## config.mk

```make
export PLATFORM = asap7
export DESIGN_NAME = ram_port_arbiter_flat
export DESIGN_NICKNAME = d
export VERILOG_FILES = /design/src/rtl/ram_port_arbiter_if.sv /design/src/rtl/ram_port_arbiter.sv /design/src/flat_wrapper.sv
export SDC_FILE = /design/constraint.sdc
export NUM_CORES = 1
export LEC_CHECK = 0
export ABC_AREA = 1
export BUFFER_PORTS_ARGS = -buffer_cell BUFx2_ASAP7_75t_R
export CAP_MARGIN = 20
export CORE_MARGIN = 0.5
export CORE_UTILIZATION = 50
export CORNER = TC
export DETAILED_ROUTE_END_ITERATION = 7
export PLACE_DENSITY = 0.87
export SETUP_SLACK_MARGIN = 10.0
export SLEW_MARGIN = 25
export SYNTH_ARGS = -nofsm -noshare
export SYNTH_HDL_FRONTEND = slang
export SYNTH_SLANG_ARGS = --single-unit
```

## constraint.sdc

```tcl
# times in ps, capacitances in fF
create_clock -name clk -period 868 [get_ports clk]
set_input_delay 43.4 -clock clk [delete_from_list [all_inputs] [get_ports clk]]
set_output_delay 43.4 -clock clk [all_outputs]
set_load 1 [all_outputs]
```

## src/rtl/ram_port_arbiter_if.sv

```systemverilog
// ram_port_arbiter_if: two-master single-word request/ack bus into the RAM port arbiter
interface ram_port_arbiter_if #(
   parameter int AW = 5,
   parameter int DW = 42
);
   logic          m0_req, m1_req, m0_we, m1_we;
   logic [AW-1:0] m0_addr, m1_addr;
   logic [DW-1:0] m0_wdata, m1_wdata, m0_rdata, m1_rdata;
   logic          m0_ack, m1_ack, m0_err, m1_err;
   modport master (
      output m0_req, m1_req, m0_we, m1_we, m0_addr, m1_addr, m0_wdata, m1_wdata,
      input  m0_ack, m1_ack, m0_err, m1_err, m0_rdata, m1_rdata
   );
   modport slave (
      input  m0_req, m1_req, m0_we, m1_we, m0_addr, m1_addr, m0_wdata, m1_wdata,
      output m0_ack, m1_ack, m0_err, m1_err, m0_rdata, m1_rdata
   );
endinterface

```

## src/rtl/ram_port_arbiter.sv

```systemverilog
// ram_port_arbiter: serialises two masters onto RAM port A, absorbing its registered read latency
module ram_port_arbiter #(
   parameter int AW    = 5,
   parameter int DW    = 42,
   parameter int DEPTH = 16
) (
   input  logic                 clk,
   input  logic                 rst_n,
   ram_port_arbiter_if.slave    bus,
   output logic                 ram_en_o,
   output logic                 ram_we_o,
   output logic [AW-1:0]        ram_addr_o,
   output logic [DW-1:0]        ram_wdata_o,
   input  logic [DW-1:0]        ram_rdata_i
);
   typedef enum logic [1:0] {IDLE, ACCESS, WAIT, RESP} state_t;
   state_t        state_q;
   logic          last_q, gnt_q, ram_en_q, ram_we_q;
   logic [1:0]    ack_q, err_q;
   logic [AW-1:0] ram_addr_q;
   logic [DW-1:0] ram_wdata_q, rdata0_q, rdata1_q;
   logic          gnt_d, we_d, oor_d;
   logic [AW-1:0] addr_d;
   logic [DW-1:0] wdata_d;
   // On a tie the master not served last wins
   always_comb begin
      gnt_d   = (bus.m0_req && bus.m1_req) ? ~last_q : bus.m1_req;
      we_d    = gnt_d ? bus.m1_we : bus.m0_we;
      addr_d  = gnt_d ? bus.m1_addr : bus.m0_addr;
      wdata_d = gnt_d ? bus.m1_wdata : bus.m0_wdata;
      oor_d   = {1'b0, addr_d} >= (AW+1)'(DEPTH);
   end
   always_ff @(posedge clk or negedge rst_n) begin
      if (!rst_n) begin
         state_q     <= IDLE;
         last_q      <= 1'b1;
         gnt_q       <= 1'b0;
         ack_q       <= '0;
         err_q       <= '0;
         rdata0_q    <= '0;
         rdata1_q    <= '0;
         ram_en_q    <= 1'b0;
         ram_we_q    <= 1'b0;
         ram_addr_q  <= '0;
         ram_wdata_q <= '0;
      end else begin
         case (state_q)
            IDLE: if (bus.m0_req || bus.m1_req) begin
               gnt_q  <= gnt_d;
               last_q <= gnt_d;
               if (oor_d) begin
                  ack_q   <= gnt_d ? 2'b10 : 2'b01;
                  err_q   <= gnt_d ? 2'b10 : 2'b01;
                  state_q <= RESP;
               end else begin
                  ram_en_q    <= 1'b1;
                  ram_we_q    <= we_d;
                  ram_addr_q  <= addr_d;
                  ram_wdata_q <= wdata_d;
                  state_q     <= ACCESS;
               end
            end
            ACCESS: begin
               ram_en_q <= 1'b0;
               ram_we_q <= 1'b0;
               state_q  <= WAIT;
            end
            // RAM output is valid now; capture it so rdata and ack appear together
            WAIT: begin
               ack_q <= gnt_q ? 2'b10 : 2'b01;
               if (gnt_q) rdata1_q <= ram_rdata_i;
               else rdata0_q <= ram_rdata_i;
               state_q <= RESP;
            end
            RESP: begin
               ack_q   <= '0;
               err_q   <= '0;
               state_q <= IDLE;
            end
            default: state_q <= IDLE;
         endcase
      end
   end
   assign bus.m0_ack   = ack_q[0];
   assign bus.m1_ack   = ack_q[1];
   assign bus.m0_err   = err_q[0];
   assign bus.m1_err   = err_q[1];
   assign bus.m0_rdata = rdata0_q;
   assign bus.m1_rdata = rdata1_q;
   assign ram_en_o     = ram_en_q;
   assign ram_we_o     = ram_we_q;
   assign ram_addr_o   = ram_addr_q;
   assign ram_wdata_o  = ram_wdata_q;
endmodule
```

## src/flat_wrapper.sv

```systemverilog
// flat-port wrapper written by rule: the top's interface ports become plain ports
module ram_port_arbiter_flat 
#(
   parameter int AW    = 5,
   parameter int DW    = 42,
   parameter int DEPTH = 16
)
  (clk, rst_n, ram_en_o, ram_we_o, ram_addr_o, ram_wdata_o, ram_rdata_i, bus_m0_req, bus_m1_req, bus_m0_we, bus_m1_we, bus_m0_addr, bus_m1_addr, bus_m0_wdata, bus_m1_wdata, bus_m0_ack, bus_m1_ack, bus_m0_err, bus_m1_err, bus_m0_rdata, bus_m1_rdata);
  ram_port_arbiter_if #(.AW(AW), .DW(DW)) bus_i ();
  input  logic clk;
  input  logic rst_n;
  output logic ram_en_o;
  output logic ram_we_o;
  output logic [AW-1:0] ram_addr_o;
  output logic [DW-1:0] ram_wdata_o;
  input  logic [DW-1:0] ram_rdata_i;
  input wire logic [$bits(bus_i.m0_req)-1:0] bus_m0_req;
  input wire logic [$bits(bus_i.m1_req)-1:0] bus_m1_req;
  input wire logic [$bits(bus_i.m0_we)-1:0] bus_m0_we;
  input wire logic [$bits(bus_i.m1_we)-1:0] bus_m1_we;
  input wire logic [$bits(bus_i.m0_addr)-1:0] bus_m0_addr;
  input wire logic [$bits(bus_i.m1_addr)-1:0] bus_m1_addr;
  input wire logic [$bits(bus_i.m0_wdata)-1:0] bus_m0_wdata;
  input wire logic [$bits(bus_i.m1_wdata)-1:0] bus_m1_wdata;
  output wire logic [$bits(bus_i.m0_ack)-1:0] bus_m0_ack;
  output wire logic [$bits(bus_i.m1_ack)-1:0] bus_m1_ack;
  output wire logic [$bits(bus_i.m0_err)-1:0] bus_m0_err;
  output wire logic [$bits(bus_i.m1_err)-1:0] bus_m1_err;
  output wire logic [$bits(bus_i.m0_rdata)-1:0] bus_m0_rdata;
  output wire logic [$bits(bus_i.m1_rdata)-1:0] bus_m1_rdata;
  assign bus_i.m0_req = bus_m0_req;
  assign bus_i.m1_req = bus_m1_req;
  assign bus_i.m0_we = bus_m0_we;
  assign bus_i.m1_we = bus_m1_we;
  assign bus_i.m0_addr = bus_m0_addr;
  assign bus_i.m1_addr = bus_m1_addr;
  assign bus_i.m0_wdata = bus_m0_wdata;
  assign bus_i.m1_wdata = bus_m1_wdata;
  assign bus_m0_ack = bus_i.m0_ack;
  assign bus_m1_ack = bus_i.m1_ack;
  assign bus_m0_err = bus_i.m0_err;
  assign bus_m1_err = bus_i.m1_err;
  assign bus_m0_rdata = bus_i.m0_rdata;
  assign bus_m1_rdata = bus_i.m1_rdata;
  ram_port_arbiter #(.AW(AW), .DW(DW), .DEPTH(DEPTH)) u_core (.clk(clk), .rst_n(rst_n), .bus(bus_i), .ram_en_o(ram_en_o), .ram_we_o(ram_we_o), .ram_addr_o(ram_addr_o), .ram_wdata_o(ram_wdata_o), .ram_rdata_i(ram_rdata_i));
endmodule
```

==> flow_summary.ini, run 1 <==
[cts]
ctsRootBufferMaster = BUFx4
numClockSinks = 141
post-cts-setup-buffer-count = 0
clkTransAtPathRegs_ps = 18
numCtsBuffers = 17
clock_latency_ps = 86
cts_max_level = 4
cts_tree = done
clockBufferDepth = 2
cts_hold_buf = 214
post_cts_resized = 0

[route]
drt_iter0_markers = 169
via_per_inst = 5.96
dr_total_vias = 8808
postRouteAntennaNets = 0
drc_errors = 0
wirelength_um = 2630
drt-pass1-iter-count = 4
wl_per_cell_um = 1.77

[layout]
post-route-util = 0.757
num_antenna_cells = 0
fill_cells = 839
layout.nets = 1504
stdcell_count = 1479
final_area_um2 = 151
drive_gt1_frac = 0.490
areaGrowthSynthToFinish_pct = 48.7

[grt]
grt_pass1_wl_um = 4120
grt.overflow.total = 0
track_usage = 0.139
grt_max_degree = 76
grt_pass1_vias = 8750

[worst_setup_path]
crit_fanout = 52
crit_type = flip-flop to flip-flop
required_ps = 925
reg2reg_depth = 7
rr_startpoint = u_core.last_q
r2r_end = u_core.ram_wdata_o[36]
cp-start-kind = flip-flop
reg2reg_slack_ps = 421
cp.arrival_ps = 504
end_kind = flip-flop

[hold_path]
hold_path.class = input pin to async pin

[floorplanning]
std_cell_rows = 52
fp.dieW_um = 15.3
start_util = 0.509
die_h_um = 15.3
io_pins = 279
die-area_um2 = 233
design.core.area_um2 = 199

[logic_synthesis]
synthTopCellsByArea = DFFASRHQNx1, AND2x2, AOI21x1
synth_seq_cells = 141
ys_seq_area_frac = 0.526
synth_compound_area_frac = 0.201
synthCells = 731
ys_warn_count = 1
synthXorXnorAreaFrac = 0
yosysTopAreaCellShare = 0.526
ys_types = 17
yosys.area_share.adder = 0
synth_comb_area_leader = compound AO/OA/AOI/OAI gates
synthSimpleGateAreaFrac = 0.179
syn_area_um2 = 102
yosys.area.top_type = DFFASRHQNx1
syn_area_per_cell_um2 = 0.139

[timing]
finalSetupViolCount = 0
fmax_mhz = 2240
fin_crit_ps = 447
fin_setup_tns_ps = 0
fin_skew_ps = 9.36
period_share = 0.515
rsz0062_at_grt = no
relSlewSlack = 0.329
tightestPinTransition_ps = 215
hold_viol = 0
maxSlewViolCount = 0

[placed_design]
dp.cells = 1226
place_congestion = 0.564
hpwl_um = 1610
portBuffers = 278
postPlaceCellArea_um2 = 129

[flow_run]
cap_viol_max_count = 0

[pwr]
ir_drop_mv = 2.45
leakage_nw = 104
power.density_nw_per_um2 = 7110

[run_status]
outcome = completed
==> worst max-delay path by stage <==
stage	startpoint	endpoint	slack, ps	depth (start not counted)
after floorplan	u_core.state_q[1]	u_core.ram_wdata_o[21]	582	7
after global placement	bus_m0_req	u_core.ram_wdata_o[27]	393	9
after detailed placement	bus_m0_req	u_core.ram_wdata_o[24]	387	9
after CTS	u_core.last_q	u_core.ram_wdata_o[24]	393	7
after global routing	u_core.last_q	u_core.ram_wdata_o[28]	409	7
final	u_core.last_q	u_core.ram_wdata_o[36]	421	7
==> final cells by class <==
class | instances | area, µm² | share of cell area
clock buffer | 19 | 3.62 | 0.0239
clock inverter | 13 | 1.75 | 0.0116
inverter | 152 | 6.65 | 0.0440
multi-input combinational | 401 | 38.6 | 0.256
sequential | 141 | 53.5 | 0.354
tap | 104 | 3.03 | 0.0201
tie | 141 | 6.17 | 0.0408
timing repair buffer | 508 | 37.8 | 0.250
==> worst max-delay path, cell delays in order (launching register included) <==
cell,delay [ps]
DFFASRHQNx1,64
OAI21x1,17
BUFx3,67
NAND2x2,31
AOI21x1,52
BUFx3,98
NOR2x1,36
AOI21x1,20
==> per-layer routing <==
| metal | vias to the layer above | routed length (µm) | track usage | share of wire |
|---|---|---|---|---|
| M3 | 687 | 1410 | 0.312 | 0.54 |
| M2 | 4555 | 768 | 0.277 | 0.29 |
| M4 | 225 | 266 | 0.0354 | 0.10 |
| M7 | - | 0 | 0 | 0 |
| M6 | 0 | 0 | 0 | 0 |
| M1 | 3341 | - | - | - |
| M5 | 0 | 178 | 0.0535 | 0.068 |
==> kinds of logic after synthesis <==
kind of cell | after synthesis
AND/OR/NAND/NOR | 204
AO/OA/AOI/OAI | 197
other | 1
flip-flops | 141
buffers and inverters | 188
==> cell usage after synthesis (all sizes together) <==
library cell / number
INV: 152
DFFASRHQN: 141
AND2: 131
AOI21: 97
AO21: 87
NOR2: 53
BUF: 36
NAND2: 12
OAI21: 12
OR3: 4
NAND3: 3
AND3: 1
OA21: 1
TIEHI: 1
==> registers in the layout, summed over array words and instances, names as in the netlist <==
signal	flops
u_core.ack_q	2
u_core.bus.m0_rdata	42
u_core.bus.m1_rdata	42
u_core.err_q	2
u_core.gnt_q	1
u_core.last_q	1
u_core.ram_addr_o	5
u_core.ram_en_o	1
u_core.ram_wdata_o	42
u_core.ram_we_o	1
u_core.state_q	2
==> placed cells by master (no fill, tap or decap) <==
cell	n
BUFx2	496
NAND3x1	3
CKINVDCx6p67	1
INVx6	4
OAI21x1	12
BUFx10	16
OA21x2	1
INVx1	152
INVx4	5
NAND2x1	10
OR3x1	4
AND3x1	1
BUFx3	9
BUFx16f	2
INVx3	1
AND2x2	131
BUFx6f	1
NAND2x2	2
BUFx4	2
TIEHIx1	141
NOR2x1	53
INVx5	1
BUFx8	1
CKINVDCx5p33	1
DFFASRHQNx1	141
AOI21x1	97
AO21x1	87
==> metrics by stage <==
stage / hold WS [ps] / power (mW) / worst slack [ps]
CTS: 0.267 / 1.06 / 393
detailed placement: 57.6 / 0.862 / 387
global placement: 57.4 / 0.853 / 393
finish: 7.90 / 1.07 / 421
global route: 5.66 / 1.11 / 409
floorplan: 16.7 / 0.715 / 582
==> power by group <==
part | switching [mW] | total [mW] | internal, mW
sequential | 0.0305 | 0.356 | 0.326
clock | 0.0863 | 0.181 | 0.0944
combinational | 0.271 | 0.536 | 0.266
Power figures use the tool's default switching activity.
==> run 2, diff against run 1 <==
--- a/config.mk
+++ b/config.mk
@@ -9,10 +9,10 @@
 export BUFFER_PORTS_ARGS = -buffer_cell BUFx2_ASAP7_75t_R
 export CAP_MARGIN = 20
 export CORE_MARGIN = 0.5
-export CORE_UTILIZATION = 50
+export CORE_UTILIZATION = 47
 export CORNER = TC
 export DETAILED_ROUTE_END_ITERATION = 7
-export PLACE_DENSITY = 0.87
+export PLACE_DENSITY = 0.86
 export SETUP_SLACK_MARGIN = 10.0
 export SLEW_MARGIN = 25
 export SYNTH_ARGS = -nofsm -noshare
==> constraint.sdc (replaced) <==
# times in ps, capacitances in fF
create_clock -name clk -period 363 [get_ports clk]
set_input_delay 18.15 -clock clk [delete_from_list [all_inputs] [get_ports clk]]
set_output_delay 18.15 -clock clk [all_outputs]
set_load 1 [all_outputs]
==> flow_summary.ini, run 2 (same netlist as run 1, synthesis figures left out) <==
[run_status]
outcome = completed

[hold_path]
holdPathEnd = u_core.ram_wdata_o[24]
hold_path.class = input pin to flip-flop
hp-start = bus_m0_wdata[24]
whs_path_depth = 6

[layout]
drive_gt1_frac = 0.545
areaGrowthSynthToFinish_pct = 61.5
num_antenna_cells = 0
fill_cells = 841
final_cell_mix = BUFx2, INVx1, DFFASRHQNx1, TIEHIx1, AND2x2
stdcell_count = 1648
layout.nets = 1669
final_area_um2 = 164
post-route-util = 0.769
final_common_cell = BUFx2

[worst_setup_path]
reg2reg_slack_ps = 23
crit_fanout = 93
cp-startpoint = u_core.state_q[1]
end_kind = flip-flop
crit_buf_inv = 3
reg2reg_depth = 8
crit_type = flip-flop to flip-flop
rr_startpoint = u_core.state_q[1]
critPathTopFamily = buffers and inverters
path_cells = NAND2x1, INVx1, NAND2x2, AOI21x1, BUFx24, NOR2x1, AOI21x1, BUFx2
required_ps = 439
cp.arrival_ps = 416
cp-start-kind = flip-flop
r2r_end = u_core.ram_wdata_o[7]
cpMaxStageDelayCell = DFFASRHQNx1
cpMostUsedCell = AOI21x1
critical-path-max-stage-delay_ps = 76

[cts]
post-cts-setup-buffer-count = 0
cts_max_level = 4
clock_latency_ps = 84
clkTransAtPathRegs_ps = 18
ctsRootBufferMaster = BUFx4
cts_tree = done
numCtsBuffers = 17
clockBufferDepth = 2
post_cts_resized = 0
numClockSinks = 141

[timing]
rsz0062_at_grt = no
fin_skew_ps = 4.96
maxSlewViolCount = 0
fin_setup_tns_ps = 0
hold_viol = 0
fmax_mhz = 2940
relSlewSlack = 0.553
period_share = 0.936
setup_ws_ps = 23.2
tightestPinTransition_ps = 143
fin_crit_ps = 340
finalSetupViolCount = 0

[route]
drt_iter0_markers = 229
routedLengthm2_um = 812
wirelength_um = 3030
wl_per_cell_um = 1.84
postRouteAntennaNets = 0
m4_wirelength_um = 336
via_per_inst = 6.01
dr_total_vias = 9900
drt-pass1-iter-count = 4
drc_errors = 0
route.m3.wl_um = 1700

[grt]
grt_pass1_vias = 8963
track_usage = 0.130
grt.overflow.total = 0
grt_max_degree = 94
grt_pass1_wl_um = 4120

[placed_design]
dp_worst_setup_slack_ps = 65.9
place_congestion = 0.557
portBuffers = 278
dp.cells = 1231
hpwl_um = 1590
postPlaceCellArea_um2 = 130

[floorplanning]
die_h_um = 15.7
design.core.area_um2 = 213
start_util = 0.476
io_pins = 279
fp.dieW_um = 15.7
std_cell_rows = 54
die-area_um2 = 246

[pwr]
power.density_nw_per_um2 = 17100
ir_drop_mv = 5.88
leakage_nw = 116

[flow_run]
cap_viol_max_count = 0
[run 2: changes by cell type in the layout (fill, tap and decap cells not counted), sizes merged]
cell	change
BUF	+163
CKINVDC	+3
INV	-1
[run 2: tightest hold or removal path, delay by kind of cell]
| kind | cells | cell delay (ps) |
|---|---|---|
| AND/OR/NAND/NOR | 1 | 19 |
| AO/OA/AOI/OAI | 2 | 15 |
| buffers and inverters | 3 | 49 |
[run 2: where the power goes]
part	internal (mW)	switching, mW
clock network	0.222	0.228
logic	0.786	0.716
registers	0.779	0.0782
total	1.79	1.02
[run 2: how the worst max path moves through the flow]
stage / slack [ps] / cells past startpoint / to
after floorplan: 77 / 7 / u_core.ram_wdata_o[21]
after global placement: 72 / 7 / u_core.ram_wdata_o[27]
after detailed placement: 66 / 7 / u_core.ram_wdata_o[34]
after CTS: 48 / 8 / u_core.ram_wdata_o[36]
after global routing: 12 / 8 / u_core.ram_wdata_o[38]
final: 23 / 8 / u_core.ram_wdata_o[7]
[run 2: final cells by class]
class                           count  area [µm²]  share of cell area
Sequential cell                   141        53.5               0.326
Timing Repair Buffer              673        49.9               0.304
Tie cell                          141        6.17              0.0376
Clock buffer                       17        3.37              0.0205
Multi-Input combinational cell    401        38.6               0.235
Inverter                          152        6.65              0.0405
Tap cell                          108        3.15              0.0192
Clock inverter                     15        2.78              0.0170
[run 2: what timing repair did]
| action | CTS | global route |
|---|---|---|
| setup endpoints to repair | 0 | 0 |
| endpoints found under the hold margin | 196 | 109 |
| hold buffers | 253 | 132 |
[run 2: layer usage]
layer,vias up,global-route usage,part of all wire
M1,3671,-,-
M2,5135,0.257,0.27
M3,863,0.297,0.56
M4,229,0.0361,0.11
M5,2,0.0394,0.060
M6,0,0,0
M7,-,0,0
[run 2: metrics by stage]
stage | hold slack [ps] | total power, mW
after floorplan | -8.52 | 1.71
after global placement | 44.1 | 2.04
after detailed placement | 44.3 | 2.06
after CTS | -45.2 | 2.68
after global routing | -0.188 | 2.90
final | 2.18 | 2.81
==> run 3, diff against run 2 <==
--- a/config.mk
+++ b/config.mk
@@ -5,14 +5,14 @@
 export SDC_FILE = /design/constraint.sdc
 export NUM_CORES = 1
 export LEC_CHECK = 0
-export ABC_AREA = 1
 export BUFFER_PORTS_ARGS = -buffer_cell BUFx2_ASAP7_75t_R
 export CAP_MARGIN = 20
 export CORE_MARGIN = 0.5
-export CORE_UTILIZATION = 47
+export CORE_UTILIZATION = 46
 export CORNER = TC
 export DETAILED_ROUTE_END_ITERATION = 7
-export PLACE_DENSITY = 0.86
+export GPL_TIMING_DRIVEN = 1
+export PLACE_DENSITY = 0.85
 export SETUP_SLACK_MARGIN = 10.0
 export SLEW_MARGIN = 25
 export SYNTH_ARGS = -nofsm -noshare
==> flow_summary.ini, run 3 <==
[layout]
final_area_um2 = 160
drive_gt1_frac = 0.505
final_common_cell = BUFx2
final_cell_mix = BUFx2, INVx1, DFFASRHQNx1, TIEHIx1, AO21x1
areaGrowthSynthToFinish_pct = 61.8
num_antenna_cells = 0
layout.nets = 1648

[timing]
tightestPinTransition_ps = 208
fin_setup_tns_ps = 0
fin_skew_ps = 6.10
hold_viol = 0
finalSetupViolCount = 0
fin_crit_ps = 360
whs_ps = 4.44
fmax_mhz = 2780
relSlewSlack = 0.351
period_share = 0.991
rsz0062_at_grt = no
maxSlewViolCount = 0

[worst_setup_path]
reg2reg_depth = 7
required_ps = 427
rr_startpoint = u_core.last_q
cp.arrival_ps = 423
cp-start-kind = flip-flop
end_kind = flip-flop
crit_fanout = 94
cp-startpoint = u_core.last_q
crit_type = flip-flop to flip-flop

[placed_design]
postPlaceCellArea_um2 = 127
portBuffers = 278
hpwl_um = 1580
place_congestion = 0.575

[run_status]
outcome = completed

[grt]
grt_pass1_wl_um = 4230
track_usage = 0.133
use_m4 = 0.0565
grt.overflow.total = 0
busiest_layer = M3
use_m3 = 0.283
grt_max_degree = 95
grt_pass1_vias = 8883
m2_usage = 0.282

[logic_synthesis]
synthXorXnorAreaFrac = 0
synthMostInstantiatedCell = INVx1
synth_flop_cell = DFFASRHQNx1
yosys.area.top_type = DFFASRHQNx1
synthTopCellsByArea = DFFASRHQNx1, INVx1, AO21x1
yosysTopAreaCellShare = 0.539
synth_compound_area_frac = 0.206
ys_warn_count = 1
synth_common_cells = INVx1, DFFASRHQNx1, AO21x1, NOR2x1, NAND2x1
synth-async-reset-ratio = 1.00
ys_types = 28
synth_comb_area_leader = compound AO/OA/AOI/OAI gates
syn_area_per_cell_um2 = 0.138
syn_area_um2 = 99.2
synth_seq_cells = 141
synthSimpleGateAreaFrac = 0.133
yosys.area_share.adder = 0
ys_seq_area_frac = 0.539
synthCells = 716

[floorplanning]
io_pins = 279
die_h_um = 15.7
fp.dieW_um = 15.7
std_cell_rows = 54
die-area_um2 = 246
start_util = 0.465
design.core.area_um2 = 213

[route]
drt-pass1-iter-count = 4
dr_total_vias = 9955
via_per_inst = 6.12
drc_errors = 0
wirelength_um = 2990
drt_iter0_markers = 240
postRouteAntennaNets = 0
wl_per_cell_um = 1.84

[cts]
clockBufferDepth = 2
clock_latency_ps = 84
numClockSinks = 141
numCtsBuffers = 17
clkTransAtPathRegs_ps = 18
cts_tree = done
ctsRootBufferMaster = BUFx4
cts_max_level = 4
post_cts_resized = 0

[hold_path]
hold_path.class = input pin to flip-flop
hp-start = bus_m0_wdata[2]
whs_path_depth = 6

[pwr]
ir_drop_mv = 6.99
leakage_nw = 118
power.density_nw_per_um2 = 16900

[flow_run]
cap_viol_max_count = 0
==> run 3: worst paths after layout <==
check	slack, ps	endpoint
min in group asynchronous	8	u_core.last_q
worst max-delay path	3	u_core.ram_wdata_o[0]
max in group asynchronous	246	u_core.state_q[1]
worst min-delay path	4	u_core.ram_wdata_o[2]
worst max register to register	3	u_core.ram_wdata_o[0]
worst min register to register	62	u_core.ram_addr_o[4]
==> run 3: stage by stage <==
stage | setup slack (ps) | power (mW) | util | std cells
6_report | 3.16 | 2.71 | 0.752 | 1627
3_5_place_dp | 69.3 | 1.95 | 0.594 | 1217
2_1_floorplan | 97.8 | 1.63 | - | 856
4_1_cts | 34.8 | 2.57 | 0.706 | 1500
3_3_place_gp | 74.3 | 1.94 | 0.594 | 1217
5_1_grt | 9.86 | 2.79 | 0.752 | 1627
==> run 3: routing by layer <==
metal  vias to the layer above  routed length [µm]  part of all wire
M1                        3631                   -                 -
M2                        5183                 838              0.28
M3                         977                1580              0.53
M4                         164                 469              0.16
M5                           0                  95             0.032
M6                           0                   0                 0
M7                           -                   0                 0
==> run 3: power breakdown <==
group / internal (mW) / switching (mW)
clock network: 0.227 / 0.221
registers: 0.775 / 0.176
logic: 0.709 / 0.602
total: 1.71 / 0.998
==> run 3: layout make-up <==
type                            instances  area [µm²]
Inverter                              188        8.25
Tie cell                              141        6.17
Fill cell                             833        52.9
Multi-Input combinational cell        346        33.7
Timing Repair Buffer                  671        50.0
Sequential cell                       141        53.5
Clock buffer                           18        3.54
Clock inverter                         14        2.17
Tap cell                              108        3.15
==> run 3: worst max-delay path, cell delays in order, from the launching register on <==
cell         delay [ps]
DFFASRHQNx1          76
OAI21x1              34
BUFx10               40
NAND2x1              21
OA211x2              45
BUFx2                23
AOI21x1              14
BUFx2                25
==> run 3: kinds of logic (layout without fill, tap and decap cells) <==
family	count (synthesis)	after routing
flip-flops	141	141
AND/OR/NAND/NOR	150	150
other	1	141
AO/OA/AOI/OAI	196	196
buffers and inverters	228	891
==> run 3: repair_timing <==
action	in CTS	in global routing
setup buffers	0	2
hold buffers	251	123
setup endpoints to repair	0	1
hold endpoints to repair	193	39
